[src/rtl/mode7_pkg.sv]
// Shared definitions for the Mode 7 parameter path: slot indices, parameter
// width, reset defaults, the 360-degree wrap constant and the sequencer
// state encoding. Imported by the sequencer, its handshake interface and the
// angle step adder (which the input front end also reuses).
package mode7_pkg;

  localparam int PARAM_W    = 24;  // 16.8 fixed point
  localparam int NUM_PARAMS = 9;
  localparam int SEL_W      = 4;

  localparam logic [SEL_W-1:0] SEL_OFFSETX  = 4'd0;
  localparam logic [SEL_W-1:0] SEL_OFFSETY  = 4'd1;
  localparam logic [SEL_W-1:0] SEL_ORIGINX  = 4'd2;
  localparam logic [SEL_W-1:0] SEL_ORIGINY  = 4'd3;
  localparam logic [SEL_W-1:0] SEL_TEXTUREW = 4'd4;
  localparam logic [SEL_W-1:0] SEL_TEXTUREH = 4'd5;
  localparam logic [SEL_W-1:0] SEL_SCALEX   = 4'd6;
  localparam logic [SEL_W-1:0] SEL_SCALEY   = 4'd7;
  localparam logic [SEL_W-1:0] SEL_ANGLE    = 4'd8;

  localparam logic [PARAM_W-1:0] RST_ZERO    = 24'h000000;
  localparam logic [PARAM_W-1:0] RST_TEXTURE = 24'h004000;  // 64.0
  localparam logic [PARAM_W-1:0] RST_SCALE   = 24'h000100;  // 1.0

  // 360.0 degrees in 16.8, held in the 25-bit signed width of the wrap adder
  localparam logic signed [PARAM_W:0] ANGLE_WRAP_FX = 25'sd92160;

  typedef enum logic [1:0] {
    IDLE   = 2'd0,
    WRITE  = 2'd1,
    COMMIT = 2'd2,
    ANIM   = 2'd3
  } seq_state_t;

  function automatic logic [PARAM_W-1:0] param_reset_value(input int unsigned idx);
    case (idx)
      4, 5:    return RST_TEXTURE;
      6, 7:    return RST_SCALE;
      default: return RST_ZERO;
    endcase
  endfunction

endpackage

[src/rtl/mode7_param_sequencer_if.sv]
// Parameter write handshake between the user-input front end (master) and
// the parameter sequencer (slave).
//   wr_req  : request, held by the master until wr_ack
//   wr_sel  : slot index (0..8 valid)
//   wr_data : 16.8 value for the slot
//   wr_ack  : one-cycle acknowledge
//   wr_err  : one-cycle pulse with wr_ack for an out-of-range slot
interface mode7_param_sequencer_if;
  import mode7_pkg::*;

  logic               wr_req;
  logic [SEL_W-1:0]   wr_sel;
  logic [PARAM_W-1:0] wr_data;
  logic               wr_ack;
  logic               wr_err;

  modport master (output wr_req, output wr_sel, output wr_data,
                  input  wr_ack, input  wr_err);
  modport slave  (input  wr_req, input  wr_sel, input  wr_data,
                  output wr_ack, output wr_err);
endinterface

[src/rtl/mode7_angle_step.sv]
// Combinational angle step with wrap into [0, 360) degrees.
//   angle     : current angle, 16.8, assumed in [0, 92160)
//   step      : signed 8.8 degrees, |step| < 128 degrees
//   angle_new : angle + step folded back into [0, 92160)
module mode7_angle_step
  import mode7_pkg::*;
(
  input  logic [PARAM_W-1:0] angle,
  input  logic signed [15:0] step,
  output logic [PARAM_W-1:0] angle_new
);

  // One correction is enough because the step magnitude is well under 360.
  function automatic logic [PARAM_W-1:0] wrap_angle(input logic signed [PARAM_W:0] sum);
    logic signed [PARAM_W:0] fixed;
    fixed = sum;
    if (sum[PARAM_W]) begin
      fixed = sum + ANGLE_WRAP_FX;
    end else if (sum >= ANGLE_WRAP_FX) begin
      fixed = sum - ANGLE_WRAP_FX;
    end
    return fixed[PARAM_W-1:0];
  endfunction

  logic signed [PARAM_W:0] angle_ext;
  logic signed [PARAM_W:0] step_ext;
  logic signed [PARAM_W:0] sum;

  // Both operands carry 8 fractional bits, so sign extension aligns them.
  assign angle_ext = $signed({1'b0, angle});
  assign step_ext  = $signed({{(PARAM_W+1-16){step[15]}}, step});
  assign sum       = angle_ext + step_ext;
  assign angle_new = wrap_angle(sum);

endmodule

[src/rtl/mode7_param_sequencer.sv]
// Frame-synchronous parameter sequencer for the Mode 7 transform.
// Writes land in a shadow bank; the whole bank is copied to the active set at
// the start of vertical blanking so a frame never mixes parameter sets.
// Optionally steps the active angle once per frame.
//   clk, reset          : clock, asynchronous active-high reset
//   p_tick, pixel_y     : pixel enable and scan line from the VGA timing
//   wr                  : parameter write handshake (slave side)
//   anim_en, anim_step  : per-frame angle stepping control, step in 8.8 deg
//   offsetx..angle      : active parameter set, 16.8
//   commit              : one-cycle pulse when the active set changes
//   frame_count         : number of vblank commits since reset, wraps
module mode7_param_sequencer
  import mode7_pkg::*;
#(
  parameter int VBLANK_LINE = 480
) (
  input  logic                     clk,
  input  logic                     reset,
  input  logic                     p_tick,
  input  logic [9:0]               pixel_y,
  mode7_param_sequencer_if.slave   wr,
  input  logic                     anim_en,
  input  logic signed [15:0]       anim_step,
  output logic [PARAM_W-1:0]       offsetx,
  output logic [PARAM_W-1:0]       offsety,
  output logic [PARAM_W-1:0]       originx,
  output logic [PARAM_W-1:0]       originy,
  output logic [PARAM_W-1:0]       texturew,
  output logic [PARAM_W-1:0]       textureh,
  output logic [PARAM_W-1:0]       scalex,
  output logic [PARAM_W-1:0]       scaley,
  output logic [PARAM_W-1:0]       angle,
  output logic                     commit,
  output logic [15:0]              frame_count
);

  localparam logic [9:0] VB_LINE = 10'(VBLANK_LINE);

  seq_state_t         state_q, state_d;
  logic               vb, vb_q, vb_rise, frame_evt_q;
  logic               do_write, do_commit, do_anim, sel_bad;
  logic               wr_ack_q, wr_err_q, commit_q;
  logic [15:0]        frame_count_q;
  logic [PARAM_W-1:0] shadow_q [NUM_PARAMS];
  logic [PARAM_W-1:0] active_q [NUM_PARAMS];
  logic [PARAM_W-1:0] angle_next;

  // vb_q resets high so leaving reset inside vblank does not fake an entry.
  assign vb      = (pixel_y >= VB_LINE);
  assign vb_rise = p_tick & vb & ~vb_q;
  assign sel_bad = (wr.wr_sel >= SEL_W'(NUM_PARAMS));

  always_ff @(posedge clk or posedge reset) begin
    if (reset) begin
      vb_q        <= 1'b1;
      frame_evt_q <= 1'b0;
    end else begin
      if (p_tick) begin
        vb_q <= vb;
      end
      frame_evt_q <= vb_rise | (frame_evt_q & ~do_commit);
    end
  end

  always_ff @(posedge clk or posedge reset) begin
    if (reset) begin
      state_q <= IDLE;
    end else begin
      state_q <= state_d;
    end
  end

  // A pending frame event beats a pending write so the commit stays inside
  // vblank; the stalled write simply keeps wr_req high.
  always_comb begin
    state_d   = state_q;
    do_write  = 1'b0;
    do_commit = 1'b0;
    do_anim   = 1'b0;
    case (state_q)
      IDLE: begin
        if (frame_evt_q) begin
          state_d = COMMIT;
        end else if (wr.wr_req) begin
          state_d  = WRITE;
          do_write = 1'b1;
        end
      end
      WRITE: begin
        state_d = IDLE;
      end
      COMMIT: begin
        do_commit = 1'b1;
        state_d   = anim_en ? ANIM : IDLE;
      end
      ANIM: begin
        do_anim = 1'b1;
        state_d = IDLE;
      end
      default: state_d = IDLE;
    endcase
  end

  mode7_angle_step u_angle_step (
    .angle     (active_q[SEL_ANGLE]),
    .step      (anim_step),
    .angle_new (angle_next)
  );

  // Handshake and frame bookkeeping; the ack is raised on the same edge that
  // stores the data, so it is high for the one cycle spent in WRITE.
  always_ff @(posedge clk or posedge reset) begin
    if (reset) begin
      wr_ack_q      <= 1'b0;
      wr_err_q      <= 1'b0;
      commit_q      <= 1'b0;
      frame_count_q <= 16'd0;
    end else begin
      wr_ack_q <= do_write;
      wr_err_q <= do_write & sel_bad;
      commit_q <= do_commit;
      if (do_commit) begin
        frame_count_q <= frame_count_q + 16'd1;
      end
    end
  end

  // Shadow and active banks. The animated angle is written to both banks so
  // the next commit carries it forward instead of reverting it.
  always_ff @(posedge clk or posedge reset) begin
    if (reset) begin
      for (int i = 0; i < NUM_PARAMS; i++) begin
        shadow_q[i] <= param_reset_value(i);
        active_q[i] <= param_reset_value(i);
      end
    end else begin
      if (do_write && !sel_bad) begin
        for (int i = 0; i < NUM_PARAMS; i++) begin
          if (wr.wr_sel == SEL_W'(i)) begin
            shadow_q[i] <= wr.wr_data;
          end
        end
      end
      if (do_commit) begin
        for (int i = 0; i < NUM_PARAMS; i++) begin
          active_q[i] <= shadow_q[i];
        end
      end
      if (do_anim) begin
        active_q[SEL_ANGLE] <= angle_next;
        shadow_q[SEL_ANGLE] <= angle_next;
      end
    end
  end

  assign wr.wr_ack   = wr_ack_q;
  assign wr.wr_err   = wr_err_q;
  assign commit      = commit_q;
  assign frame_count = frame_count_q;
  assign offsetx     = active_q[SEL_OFFSETX];
  assign offsety     = active_q[SEL_OFFSETY];
  assign originx     = active_q[SEL_ORIGINX];
  assign originy     = active_q[SEL_ORIGINY];
  assign texturew    = active_q[SEL_TEXTUREW];
  assign textureh    = active_q[SEL_TEXTUREH];
  assign scalex      = active_q[SEL_SCALEX];
  assign scaley      = active_q[SEL_SCALEY];
  assign angle       = active_q[SEL_ANGLE];

endmodule

[src/flat_wrapper.sv]
// flat-port wrapper written by rule: the top's interface ports become plain ports
module mode7_param_sequencer_flat import mode7_pkg::*;
#(
  parameter int VBLANK_LINE = 480
)
  (clk, reset, p_tick, pixel_y, anim_en, anim_step, offsetx, offsety, originx, originy, texturew, textureh, scalex, scaley, angle, commit, frame_count, wr_wr_req, wr_wr_sel, wr_wr_data, wr_wr_ack, wr_wr_err);
  mode7_param_sequencer_if wr_i ();
  input  logic clk;
  input  logic reset;
  input  logic p_tick;
  input  logic [9:0] pixel_y;
  input  logic anim_en;
  input  logic signed [15:0] anim_step;
  output logic [PARAM_W-1:0] offsetx;
  output logic [PARAM_W-1:0] offsety;
  output logic [PARAM_W-1:0] originx;
  output logic [PARAM_W-1:0] originy;
  output logic [PARAM_W-1:0] texturew;
  output logic [PARAM_W-1:0] textureh;
  output logic [PARAM_W-1:0] scalex;
  output logic [PARAM_W-1:0] scaley;
  output logic [PARAM_W-1:0] angle;
  output logic commit;
  output logic [15:0] frame_count;
  input wire logic [$bits(wr_i.wr_req)-1:0] wr_wr_req;
  input wire logic [$bits(wr_i.wr_sel)-1:0] wr_wr_sel;
  input wire logic [$bits(wr_i.wr_data)-1:0] wr_wr_data;
  output wire logic [$bits(wr_i.wr_ack)-1:0] wr_wr_ack;
  output wire logic [$bits(wr_i.wr_err)-1:0] wr_wr_err;
  assign wr_i.wr_req = wr_wr_req;
  assign wr_i.wr_sel = wr_wr_sel;
  assign wr_i.wr_data = wr_wr_data;
  assign wr_wr_ack = wr_i.wr_ack;
  assign wr_wr_err = wr_i.wr_err;
  mode7_param_sequencer #(.VBLANK_LINE(VBLANK_LINE)) u_core (.clk(clk), .reset(reset), .p_tick(p_tick), .pixel_y(pixel_y), .wr(wr_i), .anim_en(anim_en), .anim_step(anim_step), .offsetx(offsetx), .offsety(offsety), .originx(originx), .originy(originy), .texturew(texturew), .textureh(textureh), .scalex(scalex), .scaley(scaley), .angle(angle), .commit(commit), .frame_count(frame_count));
endmodule
[config.mk]
export PLATFORM = asap7
export DESIGN_NAME = mode7_param_sequencer_flat
export DESIGN_NICKNAME = d
export VERILOG_FILES = /design/src/rtl/mode7_pkg.sv /design/src/rtl/mode7_param_sequencer_if.sv /design/src/rtl/mode7_angle_step.sv /design/src/rtl/mode7_param_sequencer.sv /design/src/flat_wrapper.sv
export SDC_FILE = /design/constraint.sdc
export NUM_CORES = 1
export LEC_CHECK = 0
export BUFFER_PORTS_ARGS = -buffer_cell BUFx3_ASAP7_75t_R
export CAP_MARGIN = 25
export CORE_UTILIZATION = 26
export CORNER = TC
export DETAILED_ROUTE_END_ITERATION = 10
export RECOVER_POWER = 100
export SYNTH_ARGS = -nofsm -noshare
export SYNTH_HDL_FRONTEND = slang
export SYNTH_SLANG_ARGS = --single-unit
[constraint.sdc]
# times in ps, capacitances in fF
create_clock -name clk -period 4550 [get_ports clk]
set_input_delay 682.5 -clock clk [delete_from_list [all_inputs] [get_ports clk]]
set_output_delay 682.5 -clock clk [all_outputs]
set_load 2 [all_outputs]
Yosys cells after proc, flatten, opt, wreduce, memory -nomap -nowiden. Index checks and enable logic that the tools add are counted.

Bits in registers: 455. Bits in latches: 0. Memory bits (writable): 0. Memory bits (read-only): 0. Bits of input ports: 59. Word-level logic and storage cells: 84. Memories kept: 0.

Add/subtract/negate cells: 4. Multipliers: 0. Div/mod/pow operators: 0. Magnitude comparators: 3. Equality and inequality tests: 12. Shifts and indexed selects: 0. Mux-type cells: 16. Bitwise logic cells: 7. Reduce and logical (&&, ||, !) cells: 17.

Operators by type and width (number): $mux 24 (7); $add 25x16->25 (1); $ge 25x18->1 const B (1); $add 24x18->24 const B (1); $sub 24x18->24 const B (1); $reduce_and 2->1 (9); $add 16x1->16 const B (1); $eq 4x3->1 const B (4); $ge 10x9->1 const B (1); $eq 4x2->1 const B (2); $mux 2 (3); $pmux 2 s3 (1); $reduce_bool 2->1 (3); $mux 1 (5); $and 1x1->1 (4); $eq 2x2->1 const B (2); $eq 4x1->1 const B (1); $eq 4x4->1 const B (1); $ge 4x4->1 const B (1); $logic_not 4->1 (1); $ne 3x2->1 const B (1); $eq 2x1->1 const B (1); $logic_not 2->1 (1); $not 1->1 (2); other kinds (4) (4).

Longest topological paths before layout. Gate-level depths: netlist (run 1).

Word-level depth: 6. Gate-level depth with buffers: 16. Mapped depth without buffers: 15.

By module. Synthesis (run 1) repeated with hierarchy kept, for this count alone.

Cell total of the unflattened synthesis: 2220. Area total of the unflattened synthesis: 329.916 um^2.

Modules (own cells, without submodules): mode7_param_sequencer (times used 1, cells each 1899, area each 293.991 um^2); mode7_angle_step (times used 1, cells each 321, area each 35.925 um^2).

Worst setup path after synthesis (run 1). No wires, ideal clock.

Path type: input to register. From: in anim_step[0]. To: reg u_core.active_q, in the netlist u_core.angle[19]. Library setup time: 8.6 ps. Data arrival time: 1151.7 ps. Data required time: 4541.4 ps. Setup slack: 3389.7 ps. Cell stages on the path: 15. Buffers on the path: 1. Cell sequence: AND2x2 -> FAx1 -> INVx1 -> MAJx2 -> MAJx2 -> AO32x1 -> AOI211x1 -> XNOR2x2 -> OA211x2 -> OAI21x1 -> AND4x1 -> BUFx6f -> NOR2x2 -> AND2x2 -> AO221x2.

Word-level cells in the longest chain between the ends: 5. Elaborated cells on any way between the ends: 7. Those cells by class: add/sub (3); order compare (1); mux (3).

Ends and longest elaborated chain: start: declaration (RTL line flat_wrapper.sv:13) `input logic signed [15:0] anim_step;`; $add 25x16->25 (*) (RTL line mode7_angle_step.sv:32) `assign sum = angle_ext + step_ext;`; $sub 24x18->24 / $ge 25x18->1 (equally long branches) (RTL line mode7_angle_step.sv:20, mode7_angle_step.sv:19); $mux 24 (RTL line mode7_angle_step.sv:19) `end else if (sum >= ANGLE_WRAP_FX) begin`; $mux 24 (*) (RTL line mode7_angle_step.sv:17) `if (sum[PARAM_W]) begin`; $mux 24 (*) (RTL line mode7_param_sequencer.sv:149) `if (do_anim) begin`; end signal: indexed assignment (RTL line mode7_param_sequencer.sv:134) `active_q[i] <= param_reset_value(i);`; end signal: indexed assignment (RTL line mode7_param_sequencer.sv:146) `active_q[i] <= shadow_q[i];`; end signal: indexed assignment (RTL line mode7_param_sequencer.sv:150) `active_q[SEL_ANGLE] <= angle_next;`; end: declaration (RTL line mode7_param_sequencer.sv:45) `logic [PARAM_W-1:0] active_q [NUM_PARAMS];`.

Mark *: on every way between the ends. The rest lies on a longest branch, timed or not. A chain may end at the register's enable or synchronous reset.

==> impl_results.md, run 1 <==
- RSZ-0062 raised after global routing: no
- CTS H-Tree Depth: 1
- Setup CP Type: input port to asynchronous set/reset pin
- IO buf count: between 200 and 300
- Root Buffer: BUFx8
- Core Region: ~0.0012 mm2
- Main synth FF type: DFFASRHQNx1
- CTS clk-pin slew, worst paths: approximately 18 ps
- DRC viols: 0
- Worst clock skew: approximately 9.9 ps
- Worst path max stage delay: ~220 ps
- Lkg Pwr: roughly 0.27 uW
- GRT Overall Usage: 6.97%
- Total die area: around 0.0014 mm2
- Slew margin rel.: -120%
- Comb pwr share: 44.2%
- Sequential cell area: ~170 um2
- Wire per inst: between 2 and 3 um
- Area of the multi-input gates: approximately 120 um2
- Vias in the first global route: approximately 18000
- Fmax: 0.748 GHz
- Worst Setup Start Kind: input port
- Yosys top cell area share: 54.1%
- Largest net degree at the start of global routing: around 140
- Seq/Total Area, Yosys: about 54%
- Ratio of final minimum period to clock period: 29.4%
- Clock network power share: 15.5%
- #FFs+latches synth: around 460
- Area of placed instances: approximately 370 um2
- Yosys warns: 1
- I/O pin total: between 200 and 300
- Antenna viol nets, final: 0
- Remaining global-route overflow: 0
- Gpl congestion: 0.551
- Critical path capture point type: asynchronous set/reset pin
- Critical path's top delay family: buffers and inverters
- Tmin final: approximately 1300 ps
- CP required: between 4000 and 5000 ps
- Vias per inst: 6.89
- CP most frequent cell: BUFx2
- Status: finished, violations left
- Rows: 129
- M2 wire length: 3.21 mm
- Pint: about 390 uW
- Syn Area/Cell: approximately 0.15 um2
- Post-CTS setup buffers: 0
- Setup TNS: 0 ps
- Final WL: between 8 and 9 mm
- Final WS setup: between 3000 and 4000 ps
- Netlist cell types: between 40 and 50
- Final nets: around 2800
- Worst Path Max Fanout: between 80 and 90
- Area Growth Syn to Fin: 17.2%
- M4 wire len: slightly above 600 um
- Clk sinks: 455
- Die H: 37.0 um
- Post_cts resized: 0
- Max Cap Viol: 3
- 1st-pass router iterations: 4
- Mapped cell area: ~320 um2
- Worst skew pair latency: about 110 ps
- CTS Buf Count: 27
- Final hold violations: 0
- TritonCTS clock tree: done
- Slew Viols, Final: roughly 490
- Switching share of total power: between 30% and 40%
- Final Setup Violations: 0
- Vias: approximately 21000
- Final Cell Area: 374 um2
- Seq pwr share: between 40% and 50%
- Leading area contributor after synthesis: DFFASRHQNx1
- Slew @ Worst Pin: 703 ps
- DR iter-0 viols: 475
- Psw: 216 uW
- Pwr/cell area: approximately 1600 mW/mm2
- Filler cell count: 5592
- Arrival time at the worst endpoint: about 1500 ps
- Global-route wire length before repair: ~12 mm
- CTS Hold Bufs: 0
- Initial core utilization: between 20% and 30%
- Proportion of layout cells with a drive suffix above 1: about a third
- R2r setup slk: roughly 3600 ps
- Failing checks: capacitance limit, slew limit
- Crit-path cells: BUFx2 > INVx1 > BUFx2 > BUFx2 > BUFx2
- Die Wd: around 37 um
- HP Class: register to register
- Pre-CTS setup slack: around 3300 ps
- N_diodes: 0
- WL M3: 4.03 mm
- Buf/Inv on CP: 5
- Ys async rst share: 100%
- Maximum VDD drop: ~0.42 mV
- Longest Clk Path Bufs: 3
- Slowest library cell on the worst path: INVx1
- Synth Instances: 2094
- Synth top area cells: DFFASRHQNx1 (54%), OA21x2 (13%), NAND2x1 (12%)
- Half-perimeter wire length after placement: 5.48 mm
## power groups by stage
stage / logic [uW] / registers, uW / clock network [uW]
after floorplan: 222 / 247 / 0
after global placement: 278 / 249 / 0
after detailed placement: 280 / 249 / 0
after CTS: 281 / 246 / 95.8
after global routing: 284 / 249 / 99.4
final: 270 / 246 / 94.3
## synthesized netlist by cell type (3+ instances only)
library cell / instances
OA21x2: 412
OAI22x1: 3
AND2x2: 41
AOI211x1: 6
AOI21x1: 15
XOR2x2: 11
AO211x2: 4
AO222x2: 4
AOI22x1: 6
OR3x1: 25
XNOR2x2: 53
OAI21x1: 13
AO32x1: 9
INVx2: 4
DFFASRHQNx1: 455
OR2x2: 25
BUFx2: 134
AND3x1: 26
MAJx2: 4
NAND2x1: 425
OA211x2: 25
AO221x1: 11
INVx1: 272
AO21x1: 44
OR4x1: 11
AO22x1: 10
AND4x1: 10
NOR2x1: 18
## cells in the final DEF, fill, tap and decap left out, types with 3 or more instances in the layout
master / instances
DFFASRHQNx1: 455
TIEHIx1: 455
NAND2x1: 425
OA21x2: 412
INVx1: 276
BUFx2: 259
XNOR2x2: 53
BUFx3: 52
AO21x1: 44
AND2x2: 41
AND3x1: 26
OR3x1: 25
OR2x2: 25
OA211x2: 25
BUFx16f: 24
NOR2x1: 19
AOI21x1: 15
OAI21x1: 13
OR4x1: 11
AO221x1: 11
XOR2x2: 11
AND4x1: 10
AO22x1: 10
AO32x1: 9
BUFx8: 7
AOI211x1: 6
AOI22x1: 6
MAJx2: 4
AO211x2: 4
AO222x2: 4
BUFx10: 4
OAI22x1: 3
INVx3: 3
CKINVDCx6p67: 3
## area by class of cell
type / instances / area share (%)
timing repair buffer: 309 / 6.23
multi-input combinational: 1225 / 33.2
sequential: 455 / 46.1
tie: 455 / 5.32
tap: 323 / 2.52
clock inverter: 13 / 0.698
inverter: 277 / 3.25
clock buffer: 37 / 2.64
## layer usage
layer	vias to the layer above	GRT usage, %	share of wire (%)
M3	1129	14.3	49
M6	0	0	0
M1	7537	-	-
M5	0	1.66	3.9
M2	12400	16.6	39
M4	237	1.41	7.5
M7	-	0	0
## cell families (layout without fill, tap and decap cells)
logic type / Yosys count / in the layout / synth area share, %
AOI/OAI and AO/OA: 569 / 569 / 19.2
xor gates and xnor gates: 64 / 64 / 3.22
adders and majority gates: 5 / 5 / 0.229
buffers and inverters: 413 / 636 / 6.98
DFF: 455 / 455 / 54.1
other: 1 / 455 / 0.0137
and+or+nand+nor: 587 / 587 / 16.3
## flip-flops by register name, indices dropped and copies added (netlist names), 2 cells and up
register	cells
u_core.offsety	24
u_core.originx	24
u_core.offsetx	24
u_core.frame_count	16
u_core.originy	24
u_core.angle	24
u_core.scalex	24
u_core.shadow_q	216
u_core.scaley	24
u_core.texturew	24
u_core.textureh	24
u_core.state_q	2
## through the flow
stage	hold WS [ps]	utilization (%)	std cells	power [uW]
global placement	57.2	30.0	3044	527
finish	57.1	30.7	3094	610
detailed placement	56.5	30.0	3044	529
global route	57.5	30.7	3094	632
floorplan	54.5	-	2548	469
CTS	56.7	31.0	3094	623
## path summary, 6_finish.rpt
| check | depth (start not counted) | end | startpoint |
|---|---|---|---|
| max | 5 | u_core.shadow_q[184]$_DFFE_PP0P_ | reset |
| min | 1 | u_core.shadow_q[22]$_DFFE_PP0P_ | u_core.shadow_q[22]$_DFFE_PP0P_ |
| max reg2reg | 7 | u_core.offsetx[1]$_DFFE_PP0P_ | u_core.state_q[1]$_DFFE_PP0P_ |
| min reg2reg | 1 | u_core.shadow_q[22]$_DFFE_PP0P_ | u_core.shadow_q[22]$_DFFE_PP0P_ |
| max in group clk | 15 | u_core.angle[19]$_DFFE_PP0P_ | anim_step[0] |
| min in group asynchronous | 2 | u_core.texturew[23]$_DFFE_PP0P_ | reset |
(Power assumes the default switching activity.)
==> run 2, diff against run 1 <==
Clock period 4550 ps to 1370 ps, I/O delays scaled along.
==> run 2 against run 1 <==
The run still ends with capacitance limit, slew limit unresolved. Largest power group unchanged. Combinational power rose to 3.3 times the previous value. Via count barely moved. Power rose to 3.3 times the previous value.
==> impl_results.md, run 2 (same netlist as run 1, synthesis figures left out) <==
- Vias per inst: 6.88 (was 6.89)
- Max Cap Viol: 2 (was 3)
- R2R Path End: u_core.texturew[7]$_DFFE_PP0P_ (was u_core.offsetx[1]$_DFFE_PP0P_)
- M4 wire len: 663 um (was 613 um)
- Pwr/cell area: 5420 mW/mm2 (was 1630 mW/mm2)
- Post-CTS setup buffers: 0 (unchanged)
- I/O pin total: 294 (unchanged)
- Post_cts resized: 0 (unchanged)
- CTS Buf Count: 28 (was 27)
- Min-delay src: u_core.shadow_q[22]$_DFFE_PP0P_ (unchanged)
- RSZ-0062 raised after global routing: no (unchanged)
- Vias: 21300 (about the same)
- Setup TNS: 0 ps (unchanged)
- Total die area: 0.00137 mm2 (unchanged)
- Crit path to: u_core.shadow_q[188]$_DFFE_PP0P_ (was u_core.shadow_q[184]$_DFFE_PP0P_)
- 1st-pass router iterations: 4 (unchanged)
- Filler cell count: 5623 (was 5592)
- Initial core utilization: 26.2% (unchanged)
- GRT Overall Usage: 6.97% (about the same)
- Worst Path Max Fanout: 113 (was 85)
- DR iter-0 viols: 521 (was 475)
- CTS H-Tree Depth: 1 (unchanged)
- Longest Clk Path Bufs: 3 (unchanged)
- Final hold violations: 0 (unchanged)
- Global-route wire length before repair: 11.6 mm (about the same)
- Worst clock skew: 9.23 ps (was 9.90 ps)
- DRC viols: 0 (unchanged)
- Root Buffer: BUFx8 (unchanged)
- Fmax: around 1.1 GHz
- Die H: 37.0 um (unchanged)
- Half-perimeter wire length after placement: 5.44 mm (was 5.48 mm)
- Gpl congestion: 0.558 (was 0.551)
- IO buf count: 288 (unchanged)
- Arrival time at the worst endpoint: 1033 ps (was 1467 ps)
- Area Growth Syn to Fin: 17.6% (was 17.2%)
- CTS Hold Bufs: 0 (unchanged)
- Vias in the first global route: 18100 (about the same)
- Final WL: 8.18 mm (about the same)
- Core Region: 0.00122 mm2 (unchanged)
- Reg2Reg Depth: 6 (was 7)
- Final Setup Violations: 0 (unchanged)
- CP startpoint: reset (unchanged)
- Hold path depth: 1 (unchanged)
- Slew margin rel.: -227% (was -120%)
- Rows: 129 (unchanged)
- Max reg flops: 216 (unchanged)
- Slew Viols, Final: 427 (was 487)
- Setup CP Type: input port to asynchronous set/reset pin (unchanged)
- Largest Register: u_core.shadow_q (unchanged)
- R2r setup slk: 485 ps (was 3582 ps)
- CP required: 1486 ps (was 4680 ps)
- Worst skew pair latency: 104 ps (was 105 ps)
- CTS clk-pin slew, worst paths: 17 ps (was 18 ps)
- Lkg Pwr: 0.271 uW (was 0.268 uW)
- Worst Setup Start Kind: input port (unchanged)
- Final Cell Area: 375 um2 (was 374 um2)
- Commonest cells after routing, fill and taps aside: DFFASRHQNx1 (455), TIEHIx1 (455), NAND2x1 (425), OA21x2 (412), INVx1 (276) (unchanged)
- Area of placed instances: 366 um2 (about the same)
- Failing checks: capacitance limit, slew limit (unchanged)
- Final nets: 2811 (was 2810)
- WL M3: 4.04 mm (was 4.03 mm)
- Clk sinks: 455 (unchanged)
- Antenna viol nets, final: 0 (unchanged)
- Maximum VDD drop: 1.37 mV (was 0.416 mV)
- Largest net degree at the start of global routing: 114 (was 136)
- M2 wire length: 3.17 mm (was 3.21 mm)
- Tmin final: approximately 900 ps
- TritonCTS clock tree: done (unchanged)
- Ratio of final minimum period to clock period: between 60% and 70%
- Wire per inst: 2.64 um (about the same)
- HP Class: register to register (unchanged)
- Critical path capture point type: asynchronous set/reset pin (unchanged)
- Proportion of layout cells with a drive suffix above 1: 34.2% (was 34.1%)
- R2r startpoint: u_core.state_q[1]$_DFFE_PP0P_ (unchanged)
- Die Wd: 37.0 um (unchanged)
- N_diodes: 0 (unchanged)
- Status: finished, violations left (unchanged)
- Remaining global-route overflow: 0 (unchanged)
- Slew @ Worst Pin: 1045 ps (was 703 ps)
==> run 2: cell count changes in the layout (fill, tap and decap cells not counted), sizes merged <==
cell,change
BUF,+3
INV,-1
==> run 2: how the worst min path moves through the flow <==
stage / to
after floorplan: u_core.shadow_q[22]$_DFFE_PP0P_
after CTS: u_core.shadow_q[22]$_DFFE_PP0P_
after global routing: u_core.shadow_q[22]$_DFFE_PP0P_
final: u_core.shadow_q[22]$_DFFE_PP0P_
after detailed placement: u_core.shadow_q[22]$_DFFE_PP0P_
after global placement: u_core.shadow_q[22]$_DFFE_PP0P_
==> run 2: stage by stage <==
stage	hold WS (ps)	worst slack (ps)	utilization [%]	power, uW	instances
2_1_floorplan	54.5	292	-	1550	2548
3_3_place_gp	56.9	592	30.0	1750	3042
3_5_place_dp	56.8	592	30.0	1760	3042
4_1_cts	57.2	700	31.1	2080	3094
5_1_grt	59.5	387	30.8	2110	3096
6_report	58.4	454	30.8	2030	3096
==> run 2: worst max-delay path, stage by stage <==
cell and delay (ps):
BUFx2 15, INVx1 390, BUFx2 161, BUFx2 97, BUFx24 60
==> run 2: power breakdown <==
part	switching [uW]	internal [uW]
sequential	122	692
combinational	439	457
clock	154	168
==> run 2: cell type report <==
| class | count | area [um2] | share of cell area, % |
|---|---|---|---|
| tie | 455 | 19.9 | 5.30 |
| inverter | 277 | 12.2 | 3.24 |
| clock buffer | 40 | 10.6 | 2.81 |
| tap | 323 | 9.42 | 2.51 |
| multi-input combinational | 1225 | 124 | 33.1 |
| sequential | 455 | 172 | 46.0 |
| timing repair buffer | 309 | 24.2 | 6.44 |
| clock inverter | 12 | 2.42 | 0.645 |
==> run 2: metal layers <==
metal / track usage [%] / vias to the layer above / share of wire [%]
M1: - / 7540 / -
M3: 14.3 / 1161 / 49
M4: 1.46 / 230 / 8.1
M5: 1.58 / 0 / 3.6
M2: 16.6 / 12400 / 39
M7: 0 / - / 0
M6: 0 / 0 / 0
